<file path="config.mk">
export PLATFORM = ihp-sg13g2
export DESIGN_NAME = uart_tx_arbiter
export DESIGN_NICKNAME = d
export VERILOG_FILES = /design/src/rtl/uart_tx_arbiter.sv
export SDC_FILE = /design/constraint.sdc
export NUM_CORES = 1
export LEC_CHECK = 0
export BUFFER_PORTS_ARGS = -buffer_cell sg13g2_buf_2
export CORE_MARGIN = 25
export CORE_UTILIZATION = 50
export DETAILED_ROUTE_END_ITERATION = 10
export PLACE_DENSITY = 0.87
export SYNTH_ARGS = -nofsm -noshare
export SYNTH_HDL_FRONTEND = slang
export SYNTH_SLANG_ARGS = --single-unit
</file>
<file path="constraint.sdc">
create_clock -name clk -period 2.7 [get_ports clk]
set_input_delay 0.135 -clock clk [delete_from_list [all_inputs] [get_ports clk]]
set_output_delay 0.135 -clock clk [all_outputs]
set_load 0.05 [all_outputs]
</file>
<file path="src/rtl/uart_tx_arbiter.sv">
// uart_tx_arbiter: round-robin arbiter that gives NUM_REQ requesters turns on one
// shared uart_tx. The current owner's start/data go through to the UART, and the
// UART busy goes back to the owner only. Ownership lasts for a session: it ends
// when the owner drops req, or when the owner holds the UART idle too long.
// NUM_REQ must be in the range 2..4 because owner is two bits wide.
module uart_tx_arbiter #(
    parameter int          NUM_REQ = 3,
    parameter logic [19:0] TIMEOUT = 20'd1000000
) (
    input  logic                 clk,
    input  logic                 rst_n,
    input  logic [NUM_REQ-1:0]   req,
    input  logic [NUM_REQ-1:0]   tx_start_in,
    input  logic [8*NUM_REQ-1:0] tx_data_in,
    output logic [NUM_REQ-1:0]   gnt,
    output logic [NUM_REQ-1:0]   tx_busy_out,
    output logic [1:0]           owner,
    output logic                 active,
    output logic                 timeout_pulse,
    output logic                 uart_tx_start,
    output logic [7:0]           uart_tx_data,
    input  logic                 uart_tx_busy
);

    typedef enum logic [1:0] {
        IDLE  = 2'd0,
        GRANT = 2'd1,
        DRAIN = 2'd2
    } state_t;

    localparam logic [19:0] TIMEOUT_LAST = TIMEOUT - 20'd1;
    localparam logic [1:0]  LAST_RESET   = 2'(NUM_REQ - 1);

    state_t               state, state_d;
    logic [NUM_REQ-1:0]   mask, mask_d;
    logic [19:0]          idle_cnt, idle_cnt_d;
    logic [1:0]           last_owner, last_owner_d;

    logic [NUM_REQ-1:0]   gnt_d, busy_d;
    logic [1:0]           owner_d;
    logic                 active_d, timeout_d, start_d;
    logic [7:0]           data_d;

    logic [NUM_REQ-1:0]   eligible;
    logic                 pick_valid;
    logic [1:0]           pick_idx;
    logic [NUM_REQ-1:0]   pick_onehot;

    logic                 sel_req, sel_start;
    logic [7:0]           sel_data;

    // A requester that was timed out stays masked until it drops req.
    assign eligible = req & ~mask;

    // Select the owner's request, start and data byte from the packed inputs.
    always_comb begin
        sel_req   = 1'b0;
        sel_start = 1'b0;
        sel_data  = '0;
        for (int i = 0; i < NUM_REQ; i++) begin
            if (owner == 2'(i)) begin
                sel_req   = req[i];
                sel_start = tx_start_in[i];
                sel_data  = tx_data_in[8*i +: 8];
            end
        end
    end

    // Round-robin pick: search from the index after last_owner and wrap around.
    always_comb begin
        int idx;
        idx         = 0;
        pick_valid  = 1'b0;
        pick_idx    = '0;
        pick_onehot = '0;
        for (int k = 1; k <= NUM_REQ; k++) begin
            idx = (int'(last_owner) + k) % NUM_REQ;
            if (!pick_valid && eligible[idx]) begin
                pick_valid = 1'b1;
                pick_idx   = 2'(idx);
            end
        end
        for (int i = 0; i < NUM_REQ; i++) begin
            if (pick_idx == 2'(i)) begin
                pick_onehot[i] = 1'b1;
            end
        end
    end

    // Next-state and next-output logic. The outputs are computed here and
    // registered below, so every output changes only on a clock edge.
    always_comb begin
        state_d      = state;
        gnt_d        = gnt;
        owner_d      = owner;
        active_d     = active;
        timeout_d    = 1'b0;
        start_d      = 1'b0;
        data_d       = uart_tx_data;
        busy_d       = '0;
        mask_d       = mask & req;
        idle_cnt_d   = '0;
        last_owner_d = last_owner;

        case (state)
            IDLE: begin
                if (pick_valid) begin
                    state_d  = GRANT;
                    gnt_d    = pick_onehot;
                    owner_d  = pick_idx;
                    active_d = 1'b1;
                end
            end

            GRANT: begin
                start_d = sel_start;
                data_d  = sel_data;
                busy_d  = gnt & {NUM_REQ{uart_tx_busy}};
                if (!sel_req) begin
                    state_d = DRAIN;
                end else if (!sel_start && !uart_tx_busy) begin
                    if (idle_cnt == TIMEOUT_LAST) begin
                        state_d   = DRAIN;
                        timeout_d = 1'b1;
                        mask_d    = mask_d | gnt;
                    end else begin
                        idle_cnt_d = idle_cnt + 20'd1;
                    end
                end
            end

            DRAIN: begin
                if (!uart_tx_busy && !uart_tx_start) begin
                    state_d      = IDLE;
                    gnt_d        = '0;
                    owner_d      = '0;
                    active_d     = 1'b0;
                    last_owner_d = owner;
                end else begin
                    start_d = sel_start;
                    data_d  = sel_data;
                    busy_d  = gnt & {NUM_REQ{uart_tx_busy}};
                end
            end

            default: begin
                state_d  = IDLE;
                gnt_d    = '0;
                owner_d  = '0;
                active_d = 1'b0;
            end
        endcase
    end

    // State register.
    always_ff @(posedge clk or negedge rst_n) begin
        if (!rst_n) begin
            state <= IDLE;
        end else begin
            state <= state_d;
        end
    end

    // Registered outputs and arbitration bookkeeping. Reset drops the UART start at once.
    always_ff @(posedge clk or negedge rst_n) begin
        if (!rst_n) begin
            gnt           <= '0;
            owner         <= '0;
            active        <= 1'b0;
            timeout_pulse <= 1'b0;
            uart_tx_start <= 1'b0;
            uart_tx_data  <= '0;
            tx_busy_out   <= '0;
            mask          <= '0;
            idle_cnt      <= '0;
            last_owner    <= LAST_RESET;
        end else begin
            gnt           <= gnt_d;
            owner         <= owner_d;
            active        <= active_d;
            timeout_pulse <= timeout_d;
            uart_tx_start <= start_d;
            uart_tx_data  <= data_d;
            tx_busy_out   <= busy_d;
            mask          <= mask_d;
            idle_cnt      <= idle_cnt_d;
            last_owner    <= last_owner_d;
        end
    end

endmodule

</file>
== Yosys cells after proc, flatten, opt, wreduce, memory -nomap -nowiden ==
Index checks and enable logic that the tools add are counted.

* Word-level logic and storage cells: 115
* Flip-flop bits (word level): 46
* Output and inout port bits: 19
* Bits of input ports: 33

* Bitwise logic cells: 6
* Div/mod/pow operators: 3
* Mux-type cells: 59
* $lt $le $gt $ge: 3
* Reductions and logical operators: 17
* Eq/ne operators: 12
* $add $sub $neg: 4

{| class="wikitable"
|+ Operators by type and width
! cell !! number
|-
| less-than comparator 32 x 4 -> 1 bit (second input constant) || 3
|-
| modulo 32 x 3 -> 32 bit (second input constant) || 3
|-
| 2-to-1 mux 20 bit || 4
|-
| 2-to-1 mux 8 bit || 4
|-
| 2-to-1 mux 1 bit || 25
|-
| 2-to-1 mux 3 bit || 7
|-
| adder 20 x 1 -> 20 bit (second input constant) || 1
|-
| == test 20 bit (second input constant) || 1
|-
| 2-to-1 mux 2 bit || 9
|-
| one-hot mux 8 bit (2 select lines) || 1
|-
| one-hot mux 2 bit (3 select lines) || 2
|-
| AND 3 bit || 3
|-
| one-hot mux 3 bit (3 select lines) || 1
|-
| adder 2 x 2 -> 3 bit (second input constant) || 2
|-
| binary-select mux 1 bit (select 2 bit) || 3
|-
| == test 2 x 1 -> 1 bit (second input constant) || 3
|-
| == test 2 bit (second input constant) || 3
|-
| logical NOT 2 bit || 3
|-
| != test 2 bit (second input constant) || 3
|-
| != test 3 bit (second input constant) || 2
|-
| one-hot mux 3 bit (2 select lines) || 1
|-
| logical NOT 1 bit || 5
|-
| logical AND 1 bit || 4
|-
| AND reduction 2 bit || 2
|-
| other kinds (9) || 9
|}

== Depth between registers and ports, before layout ==
Gate-level depths: netlist of the first run.

* Depth in word-level cells: 16
* Gate-level depth with buffers: 7
* Mapped depth without buffers: 5

== Worst setup path before layout of the first run ==
Ideal clock, no wire load.

* Path type: register to register
* From: reg, netlist name gnt[1]
* To: reg idle_cnt[14]
* Arrival: 1.202 ns
* Library setup time: 0.122 ns
* Slack: 1.376 ns
* Data required time: 2.578 ns
* Stages on the path, launching flop included: 8
* Period minus slack after synthesis: 1.324 ns
* Path buffers: 2
* Cell sequence: dfrbpq_1 > buf_8 > mux2_1 > a221oi_1 > nand3_1 > buf_4 > nand2b_2 > nor2_1

{| class="wikitable"
|+ RTL lines
! item !! line !! text
|-
| end signal, assigned || 186 || <nowiki>idle_cnt <= idle_cnt_d;</nowiki>
|-
| end, declared || 36 || <nowiki>logic [19:0] idle_cnt, idle_cnt_d;</nowiki>
|}

==> impl_metrics.py, run 1 <==
metrics = {
    "setup_path": {
        "crit_buf_inv": 2,
        "crit_required_ns": 2.79,
        "end_kind": "register",
        "slowest_stage": "nand3_1",
        "crit_chain": "buf_1, inv_1, a221oi_1, nand3_1, nand2b_2, nor2_1",
        "worstSetupPathType": "reg2reg",
        "crit_arrival_ns": 1.68,
        "critPathTopFamily": "simple AND/OR/NAND/NOR gates",
        "crit_fanout": 8,
        "r2r-start": "gnt[1]",
        "cp_slowest_stage_delay_ns": 0.34,
        "crit_path_start_kind": "register",
        "r2r_slack_ns": 1.12,
        "cp-startpoint": "gnt[1]",
    },
    "clocking": {
        "cts_resized": 0,
        "cts.path.max_buffers": 2,
        "cts_sinks": 44,
        "clock-root-buffer": "buf_4",
        "cts_inserted_buffers": 9,
        "postCtsSetupRepairBufs": 0,
        "cts_tree": "done",
        "clk_pin_slew_worst_paths_ns": 0.05,
        "clkLatencyLatePin_ns": 0.22,
        "htree_levels": 3,
        "hold_buffers": 0,
    },
    "power": {
        "leakagePower_uw": 0.2212,
        "switchingPower_uw": 608.0,
        "p_comb_frac": 0.313,
        "power_frac_clock": 0.133,
        "switching_share": 0.3013,
        "finalPower_uw": 2018,
        "p_seq_frac": 0.554,
        "p_int_uw": 1410,
        "vdd_drop_max_mv": 3.774,
        "p_per_area_nw_per_um2": 438.8,
    },
    "timing": {
        "fin_crit_ns": 1.580,
        "slew_viol_final": 0,
        "fanout_violations": 0,
        "final-hold-violation-count": 0,
        "worst_pin_slew_ns": 0.4093,
        "max_clock_freq_mhz": 632.8,
        "clock_skew_ns": 0.004316,
        "grt_setup_unrepaired": "no",
        "tns_ns": 0,
        "setup_viol": 0,
        "relSlewSlack": 0.8368,
        "worst_slack_ns": 1.120,
        "min_period_over_period": 0.5853,
    },
    "finish": {
        "regArea_um2": 2156,
        "area_delta_synth_final_pct": 15.28,
        "design_area_um2": 4600,
        "mostFrequentLayoutCell": "buf_2",
        "most-common-layout-cells": "51 x buf_2, 44 x dfrbpq_1, 34 x nor2_1",
        "fill_cells": 393,
        "diodes": 0,
        "layout.nets": 323,
        "drive_above_1_share": 0.2158,
        "multi_input_area_um2": 1686,
    },
    "routing": {
        "drt_iter0_drc": 74,
        "num_vias": 1761,
        "vias_per_cell": 6.031,
        "drt-wirelength-per-cell_um": 24.76,
        "detail-route-antenna-nets": 0,
        "drc": 0,
        "wl_metal2_um": 3670,
        "routed-wl-metal3_um": 3394,
        "drtPass1Iterations": 4,
        "wl_metal4_um": 165,
        "wl_um": 7231,
    },
    "placed_design": {
        "gp_congestion": 0.5393,
        "place_area_um2": 4447,
        "port_buffers": 51,
        "post-place-ws_ns": 1.107,
        "hpwl_um": 5725,
    },
    "job": {
        "cap_viol_max_count": 0,
    },
    "global_routing": {
        "grt_antenna_before_repair": 0,
        "grt_pass1_wl_um": 11430,
        "grt_pass1_vias": 1848,
        "grt_max_degree": 9,
        "grtUsageTotal": 0.05241,
        "grt-ovfl-total": 0,
    },
    "yosys": {
        "synthFlopType": "dfrbpq_1",
        "ys_warn_count": 1,
        "ys_ff_latch": 44,
        "synth.distinct_cells": 29,
        "syn_avg_cell_area_um2": 17.73,
        "synth_nets": 258,
        "syn-instance-count": 225,
        "synth_area_um2": 3990,
        "seq_area_frac_synth": 0.5403,
    },
    "floorplan": {
        "die-area_um2": 19410,
        "initial_core_util": 0.5168,
        "rows": 23,
        "ios": 52,
        "fp.coreArea_um2": 7720,
        "die_h_um": 139.3,
        "die_w_um": 139.3,
        "taps": 0,
    },
    "outcome": {
        "status": "finished, final reports clean",
    },
    "min_path": {
        "min_path_type": "in2async",
    },
}
## per-stage QoR
stage | hold WS, ns | std cells | util
after CTS | 0.1068 | 292 | 0.5958
after global routing | 0.09535 | 292 | 0.5958
after floorplan | 0.2320 | 225 | -
after detailed placement | 0.2945 | 279 | 0.5760
after global placement | 0.2912 | 279 | 0.5760
final | 0.1151 | 292 | 0.5958
## cell usage after synthesis, drive strengths merged, types with 4 or more instances
cell,number,area (um2)
a21o,8,101.6
a21oi,12,108.9
a22oi,9,97.64
and2,12,108.9
buf,10,99.79
dfrbpq,44,2156
inv,9,48.99
mux2,11,199.6
nand2,11,79.83
nand2b,9,87.09
nand3,5,45.36
nand4,6,65.32
nor2,35,257.6
nor2b,4,36.29
nor3,7,63.50
nor4,4,54.43
o21ai,6,54.43
xnor2,8,116.1
xor2,11,159.7
## routing by layer
| layer | up-vias | share of wire | global-route usage |
|---|---|---|---|
| Metal1 | 933 | - | - |
| Metal2 | 783 | 0.51 | 0.1238 |
| Metal3 | 45 | 0.47 | 0.08940 |
| Metal4 | 0 | 0.023 | 0 |
| Metal5 | - | 0 | 0 |
## layout make-up
type / count / share of cell area
Sequential cell: 44 / 0.4686
Multi-Input combinational cell: 162 / 0.3665
Timing Repair Buffer: 64 / 0.1211
Clock buffer: 9 / 0.02840
Inverter: 9 / 0.01065
Clock inverter: 4 / 0.004734
## state kept, by name (all words and copies together) (netlist names)
| signal | cells |
|---|---|
| tx_busy_out | 3 |
| uart_tx_start | 1 |
| state | 2 |
| mask | 3 |
| gnt | 3 |
| timeout_pulse | 1 |
| uart_tx_data | 8 |
| idle_cnt | 20 |
| active | 1 |
| last_owner | 2 |
## power groups by stage
stage,clock network (uW),logic (uW),registers [uW]
3_3_place_gp,0,624,1130
4_1_cts,275,636,1120
3_5_place_dp,0,634,1130
2_1_floorplan,0,310,1280
5_1_grt,303,688,1130
6_report,268,632,1120
## cell families after synthesis
logic type | count (synthesis) | share of synthesized area
flops | 44 | 0.5403
compound gates | 36 | 0.09451
xor+xnor | 19 | 0.06913
mux | 11 | 0.05003
buf+inv | 19 | 0.03729
simple gates | 96 | 0.2087
## final timing paths
kind / endpoint / depth (start not counted)
setup / recovery: idle_cnt[16] / 6
hold / removal: gnt[0] / 1
hold reg to reg: uart_tx_data[7] / 2
max in group asynchronous: idle_cnt[0] / 4
min in group clk: uart_tx_data[6] / 3
setup reg to reg: idle_cnt[16] / 6
Note: power is estimated with default switching activity, not from simulation.
==> run 2: changes to the inputs <==
ABC_AREA = 1   (was default)
clock period = 1.51 ns   (was 2.7 ns; I/O delays follow)
==> run 2 against run 1 <==
Effect of this change:
- synthesized cell count grew 14%
- critical path type unchanged
- highest routed layer unchanged
- register-to-register slack lost 1.1 ns
- design area grew 4.3%
==> impl_metrics.py, run 2 <==
metrics = {
    "outcome": {
        "status": "finished, final reports clean",
    },
    "routing": {
        "drtPass1Iterations": 4,
        "drc": 0,
        "drt-wirelength-per-cell_um": 22.07,
        "num_vias": 1933,
        "drt_iter0_drc": 157,
        "wl_um": 7704,
        "vias_per_cell": 5.539,
        "detail-route-antenna-nets": 0,
    },
    "clocking": {
        "clkLatencyLatePin_ns": 0.23,
        "cts_tree": "done",
        "cts.path.max_buffers": 2,
        "clock-root-buffer": "buf_4",
        "htree_levels": 3,
        "clk_pin_slew_worst_paths_ns": 0.05,
        "cts_sinks": 44,
        "cts_inserted_buffers": 9,
    },
    "yosys": {
        "seq_area_frac_synth": 0.5490,
        "syn-instance-count": 257,
        "synthSimpleGateAreaFrac": 0.2851,
        "synth_nets": 290,
        "muxShareOfSynthArea": 0,
        "synth_area_um2": 3926,
        "synth_area_leader_cell": "dfrbpq_1",
        "yosysMostFrequentCell": "nor2_1",
        "synth_compound_area_frac": 0.1058,
        "synth_comb_area_leader": "simple AND/OR/NAND/NOR gates",
        "ys_warn_count": 1,
        "synth_xor_area_frac": 0,
        "synth.distinct_cells": 22,
        "syn_avg_cell_area_um2": 15.28,
        "netlist.area_leader.share": 0.5490,
        "ys_ff_latch": 44,
        "synth_commonest_cells": "49 x nor2_1, 44 x dfrbpq_1, 38 x inv_1, 26 x nand2_1",
        "synth_area_leaders": "dfrbpq_1 55%, nor2_1 9.1%, inv_1 5.3%",
        "synthFlopType": "dfrbpq_1",
    },
    "timing": {
        "grt_setup_unrepaired": "yes",
        "relSlewSlack": 0.9119,
        "clock_skew_ns": 0.007904,
        "slew_viol_final": 0,
        "worst_pin_slew_ns": 0.2208,
        "tns_ns": 0,
        "fanout_violations": 0,
        "holdWs_ns": 0.02811,
        "min_period_over_period": 0.9957,
        "fin_crit_ns": 1.503,
        "worst_slack_ns": 0.006509,
        "setup_viol": 0,
        "final-hold-violation-count": 0,
        "max_clock_freq_mhz": 665.1,
    },
    "finish": {
        "drive_above_1_share": 0.2321,
        "most-common-layout-cells": "53 x buf_2, 47 x nor2_1, 41 x inv_1, 41 x dfrbpq_1, 28 x buf_1",
        "fill_cells": 416,
        "largest_reg_flops": 20,
        "mostFrequentLayoutCell": "buf_2",
        "regMostFlops": "idle_cnt",
        "layout.nets": 377,
        "diodes": 0,
        "regArea_um2": 2161,
        "area_delta_synth_final_pct": 22.23,
        "multi_input_area_um2": 1560,
        "largestRegisters": "idle_cnt: 20 flops, uart_tx_data: 8 flops",
    },
    "floorplan": {
        "ios": 52,
        "rows": 23,
        "die_w_um": 138.6,
        "die-area_um2": 19210,
        "fp.coreArea_um2": 7637,
        "initial_core_util": 0.5141,
        "die_h_um": 138.6,
        "taps": 0,
    },
    "min_path": {
        "min_path_type": "in2reg",
    },
    "power": {
        "p_per_area_nw_per_um2": 770.3,
        "switching_share": 0.3118,
        "vdd_drop_max_mv": 8.936,
        "p_comb_frac": 0.325,
        "p_int_uw": 2544,
        "switchingPower_uw": 1153,
        "leakagePower_uw": 0.1970,
        "power_frac_clock": 0.137,
        "p_seq_frac": 0.538,
    },
    "global_routing": {
        "grt_max_degree": 9,
        "grt_pass1_vias": 1992,
        "grt-ovfl-total": 0,
        "grt_antenna_before_repair": 0,
        "grtUsageTotal": 0.05580,
        "grt_pass1_wl_um": 11970,
    },
    "placed_design": {
        "gp_congestion": 0.5505,
        "hpwl_um": 6228,
        "port_buffers": 51,
        "post-place-ws_ns": -0.005286,
    },
    "setup_path": {
        "crit_arrival_ns": 1.62,
        "crit_required_ns": 1.63,
        "crit_fanout": 4,
        "end_kind": "register",
        "worstSetupPathType": "reg2reg",
        "crit_path_start_kind": "register",
    },
    "job": {
        "cap_viol_max_count": 0,
    },
}
[run 2: changes by cell type after synthesis, moves of 11 or more]
cell	previous run	this run
nor2_1	34	49
o21ai_1	6	19
xor2_1	11	0
mux2_1	11	0
nand2_1	11	26
nor3_1	7	19
inv_1	9	38
[run 2: power by group through the flow]
stage | sequential [uW] | combinational [uW] | clock, uW
after detailed placement | 2000 | 1170 | 0
after global routing | 2010 | 1320 | 567
after global placement | 2000 | 1150 | 0
after floorplan | 2260 | 548 | 0
final | 1990 | 1200 | 507
after CTS | 1980 | 1180 | 521
[run 2: stage by stage]
step,instances,area (um2),util,power (uW)
finish,349,4799,0.6284,3697
global route,349,4799,0.6284,3892
CTS,343,4716,0.6175,3685
detailed placement,326,4525,0.5925,3177
global placement,326,4525,0.5925,3147
floorplan,257,3928,-,2808
[run 2: cell type report]
cell class	instances	area share
Sequential cell	44	0.4503
Multi-Input combinational cell	171	0.3251
Timing Repair Buffer	80	0.1448
Inverter	38	0.04348
Clock buffer	12	0.03176
Clock inverter	4	0.004537
[run 2: path summary, 6_finish.rpt]
| path | from | endpoint | slack [ns] | cells past startpoint |
|---|---|---|---|---|
| min in group asynchronous | rst_n | uart_tx_data[5] | 0.07 | 1 |
| hold reg to reg | mask[0] | mask[0] | 0.29 | 2 |
| setup / recovery | idle_cnt[0] | idle_cnt[19] | 0.007 | 11 |
| max in group asynchronous | rst_n | last_owner[0] | 0.98 | 3 |
| setup reg to reg | idle_cnt[0] | idle_cnt[19] | 0.007 | 11 |
| hold / removal | req[0] | mask[0] | 0.03 | 3 |
[run 2: cells by family after synthesis]
logic type,count (synthesis)
buf+inv,42
compound gates,39
simple gates,132
flops,44
[run 2: worst max-delay path: stages (launching register included)]
cell and delay (ns):
dfrbpq_2 0.20, nand2_2 0.07, nor3_2 0.09, nand4_1 0.14
nor3_2 0.10, nand3_1 0.12, nor3_2 0.10, nand3_1 0.16
nor3_2 0.20, nand2_2 0.09, nand2b_2 0.04, nor2b_2 0.09
[run 2: routing by layer]
| layer | vias to the layer above | wire length, um | global-route usage |
|---|---|---|---|
| Metal1 | 1061 | - | - |
| Metal2 | 843 | 3875 | 0.1351 |
| Metal3 | 29 | 3650 | 0.09271 |
| Metal4 | 0 | 178 | 0 |
| Metal5 | - | 0 | 0 |
[run 2: timing repair]
action / CTS / global route
pin swaps: 0 / 4
gates resized for setup: 0 / 9
endpoints found under the hold margin: 1 / 1
endpoints found under the setup margin: 1 / 14
hold buffers: 1 / 1
setup buffers: 0 / 5
==> run 3: changes to the inputs <==
CAP_MARGIN = 30   (was default)
CORE_UTILIZATION = 54   (was 50)
PLACE_DENSITY = 0.92   (was 0.87)
==> run 3 against run 2 <==
Effect of this change:
- the run now ends with negative setup slack unresolved
- register-to-register slack lost 0.17 ns
- final cell count grew 1.1%
- maximum frequency shrank 10%
- sequential share of layout area shrank 0.50 points
- total power shrank 0.82%
- critical path depth is the same
==> impl_metrics.py, run 3 (synthesized netlist as in run 2, its figures left out) <==
metrics = {
    "timing": {
        "setup_viol": 5,
        "fin_crit_ns": 1.678,
        "fanout_violations": 0,
        "grt_setup_unrepaired": "yes",
        "final-hold-violation-count": 0,
        "relSlewSlack": 0.9093,
        "worst_slack_ns": -0.1679,
        "slew_viol_final": 0,
        "min_period_over_period": 1.111,
        "max_clock_freq_mhz": 596.0,
        "holdWs_ns": 0.02869,
        "clock_skew_ns": 0.005391,
        "worst_pin_slew_ns": 0.2274,
    },
    "finish": {
        "most-common-layout-cells": "52 x buf_2, 46 x nor2_1, 41 x dfrbpq_1",
        "diodes": 0,
        "layout.nets": 384,
        "final_core_util": 0.6909,
        "largest_reg_flops": 20,
        "area_delta_synth_final_pct": 23.61,
        "mostFrequentLayoutCell": "buf_2",
        "final-instance-count-excl-fill": 353,
        "largestRegisters": "idle_cnt: 20 flops, uart_tx_data: 8 flops",
        "regMostFlops": "idle_cnt",
        "drive_above_1_share": 0.2408,
    },
    "floorplan": {
        "die_w_um": 135.3,
        "die-area_um2": 18300,
        "taps": 0,
        "fp.coreArea_um2": 7025,
        "initial_core_util": 0.5589,
        "ios": 52,
        "rows": 22,
        "die_h_um": 135.3,
    },
    "routing": {
        "drc": 0,
        "wl_metal2_um": 4827,
        "drt-wirelength-per-cell_um": 23.84,
        "drt_iter0_drc": 135,
        "wl_metal4_um": 282,
        "wl_um": 8417,
        "num_vias": 2064,
        "routed-wl-metal3_um": 3281,
        "drtPass1Iterations": 4,
        "detail-route-antenna-nets": 0,
        "vias_per_cell": 5.847,
    },
    "placed_design": {
        "hpwl_um": 6448,
        "gp_congestion": 0.5185,
        "port_buffers": 51,
        "placedCellCount": 326,
        "post-place-ws_ns": -0.03319,
    },
    "power": {
        "leakagePower_uw": 0.1608,
        "finalPower_uw": 3666,
        "vdd_drop_max_mv": 9.675,
        "p_per_area_nw_per_um2": 755.4,
    },
    "setup_path": {
        "cp_slowest_stage_delay_ns": 0.22,
        "r2r_slack_ns": -0.17,
        "slowest_stage": "nor3_2",
        "crit_buf_inv": 0,
        "critPathMostFrequentCell": "nor3_2",
        "worstSetupPathType": "reg2reg",
        "crit_fanout": 4,
        "crit_chain": "nand2_2, nor3_2, nand4_1, nor3_2, nand3_1, nor3_2, nand3_1, nor3_2, nand3_1, nand2_1, nor2b_2",
        "critPathTopFamily": "simple AND/OR/NAND/NOR gates",
        "crit_path_start_kind": "register",
        "crit_required_ns": 1.63,
        "end_kind": "register",
        "crit_arrival_ns": 1.79,
    },
    "outcome": {
        "status": "complete, but fails checks",
        "violations": "negative setup slack",
    },
    "clocking": {
        "cts_inserted_buffers": 9,
        "htree_levels": 3,
        "cts_tree": "done",
        "cts.path.max_buffers": 2,
        "clk_pin_slew_worst_paths_ns": 0.05,
        "clkLatencyLatePin_ns": 0.23,
        "clock-root-buffer": "buf_4",
        "cts_sinks": 44,
    },
    "global_routing": {
        "grt_antenna_before_repair": 0,
        "grt_pass1_wl_um": 12670,
        "grt-ovfl-total": 0,
        "grt_pass1_vias": 2031,
        "grt_max_degree": 9,
        "grtUsageTotal": 0.06324,
    },
    "job": {
        "cap_viol_max_count": 0,
    },
    "min_path": {
        "min_path_type": "in2reg",
    },
}
==> run 3: per-layer routing <==
metal / vias up / share of wire / track usage
Metal1: 1070 / - / -
Metal2: 904 / 0.57 / 0.1710
Metal3: 85 / 0.39 / 0.09141
Metal4: 5 / 0.034 / 0
Metal5: - / 0.0030 / 0
==> run 3: area by class of cell <==
type,instances,area [um2]
Fill cell,346,2172
Sequential cell,44,2161
Multi-Input combinational cell,171,1589
Timing Repair Buffer,87,734.8
Inverter,38,215.9
Clock buffer,9,130.6
Clock inverter,4,21.77
==> run 3: what timing repair did <==
action | CTS | global route
endpoints found under the setup margin | 2 | 16
hold endpoints to repair | 1 | 0
setup buffers | 7 | 9
pin swaps | 2 | 7
gates resized for setup | 0 | 16
hold buffers | 1 | 0
==> run 3: worst paths after layout <==
kind / from / end / cells after the start
min in group asynchronous: rst_n / uart_tx_data[5] / 1
max in group asynchronous: rst_n / idle_cnt[11] / 3
min reg2reg: mask[0] / mask[0] / 2
max reg2reg: idle_cnt[1] / idle_cnt[19] / 11
max: idle_cnt[1] / idle_cnt[19] / 11
min: req[0] / mask[0] / 3
==> run 3: per-stage QoR <==
step | setup TNS [ns] | area [um2]
2_1_floorplan | -0.04093 | 3928
3_3_place_gp | 0 | 4521
3_5_place_dp | -0.03796 | 4521
4_1_cts | -0.03571 | 4741
5_1_grt | -0.9272 | 4854
6_report | -0.3621 | 4854
==> run 3: worst register-to-register path: cells and delay by family, from the launching register on <==
family	cells	stage delay [ns]
flops	1	0.19
simple gates	11	1.38
==> run 3: power by group <==
part | internal [uW] | switching (uW) | total [uW]
clock | 227 | 254 | 481
sequential | 1900 | 92.7 | 1990
combinational | 386 | 808 | 1190
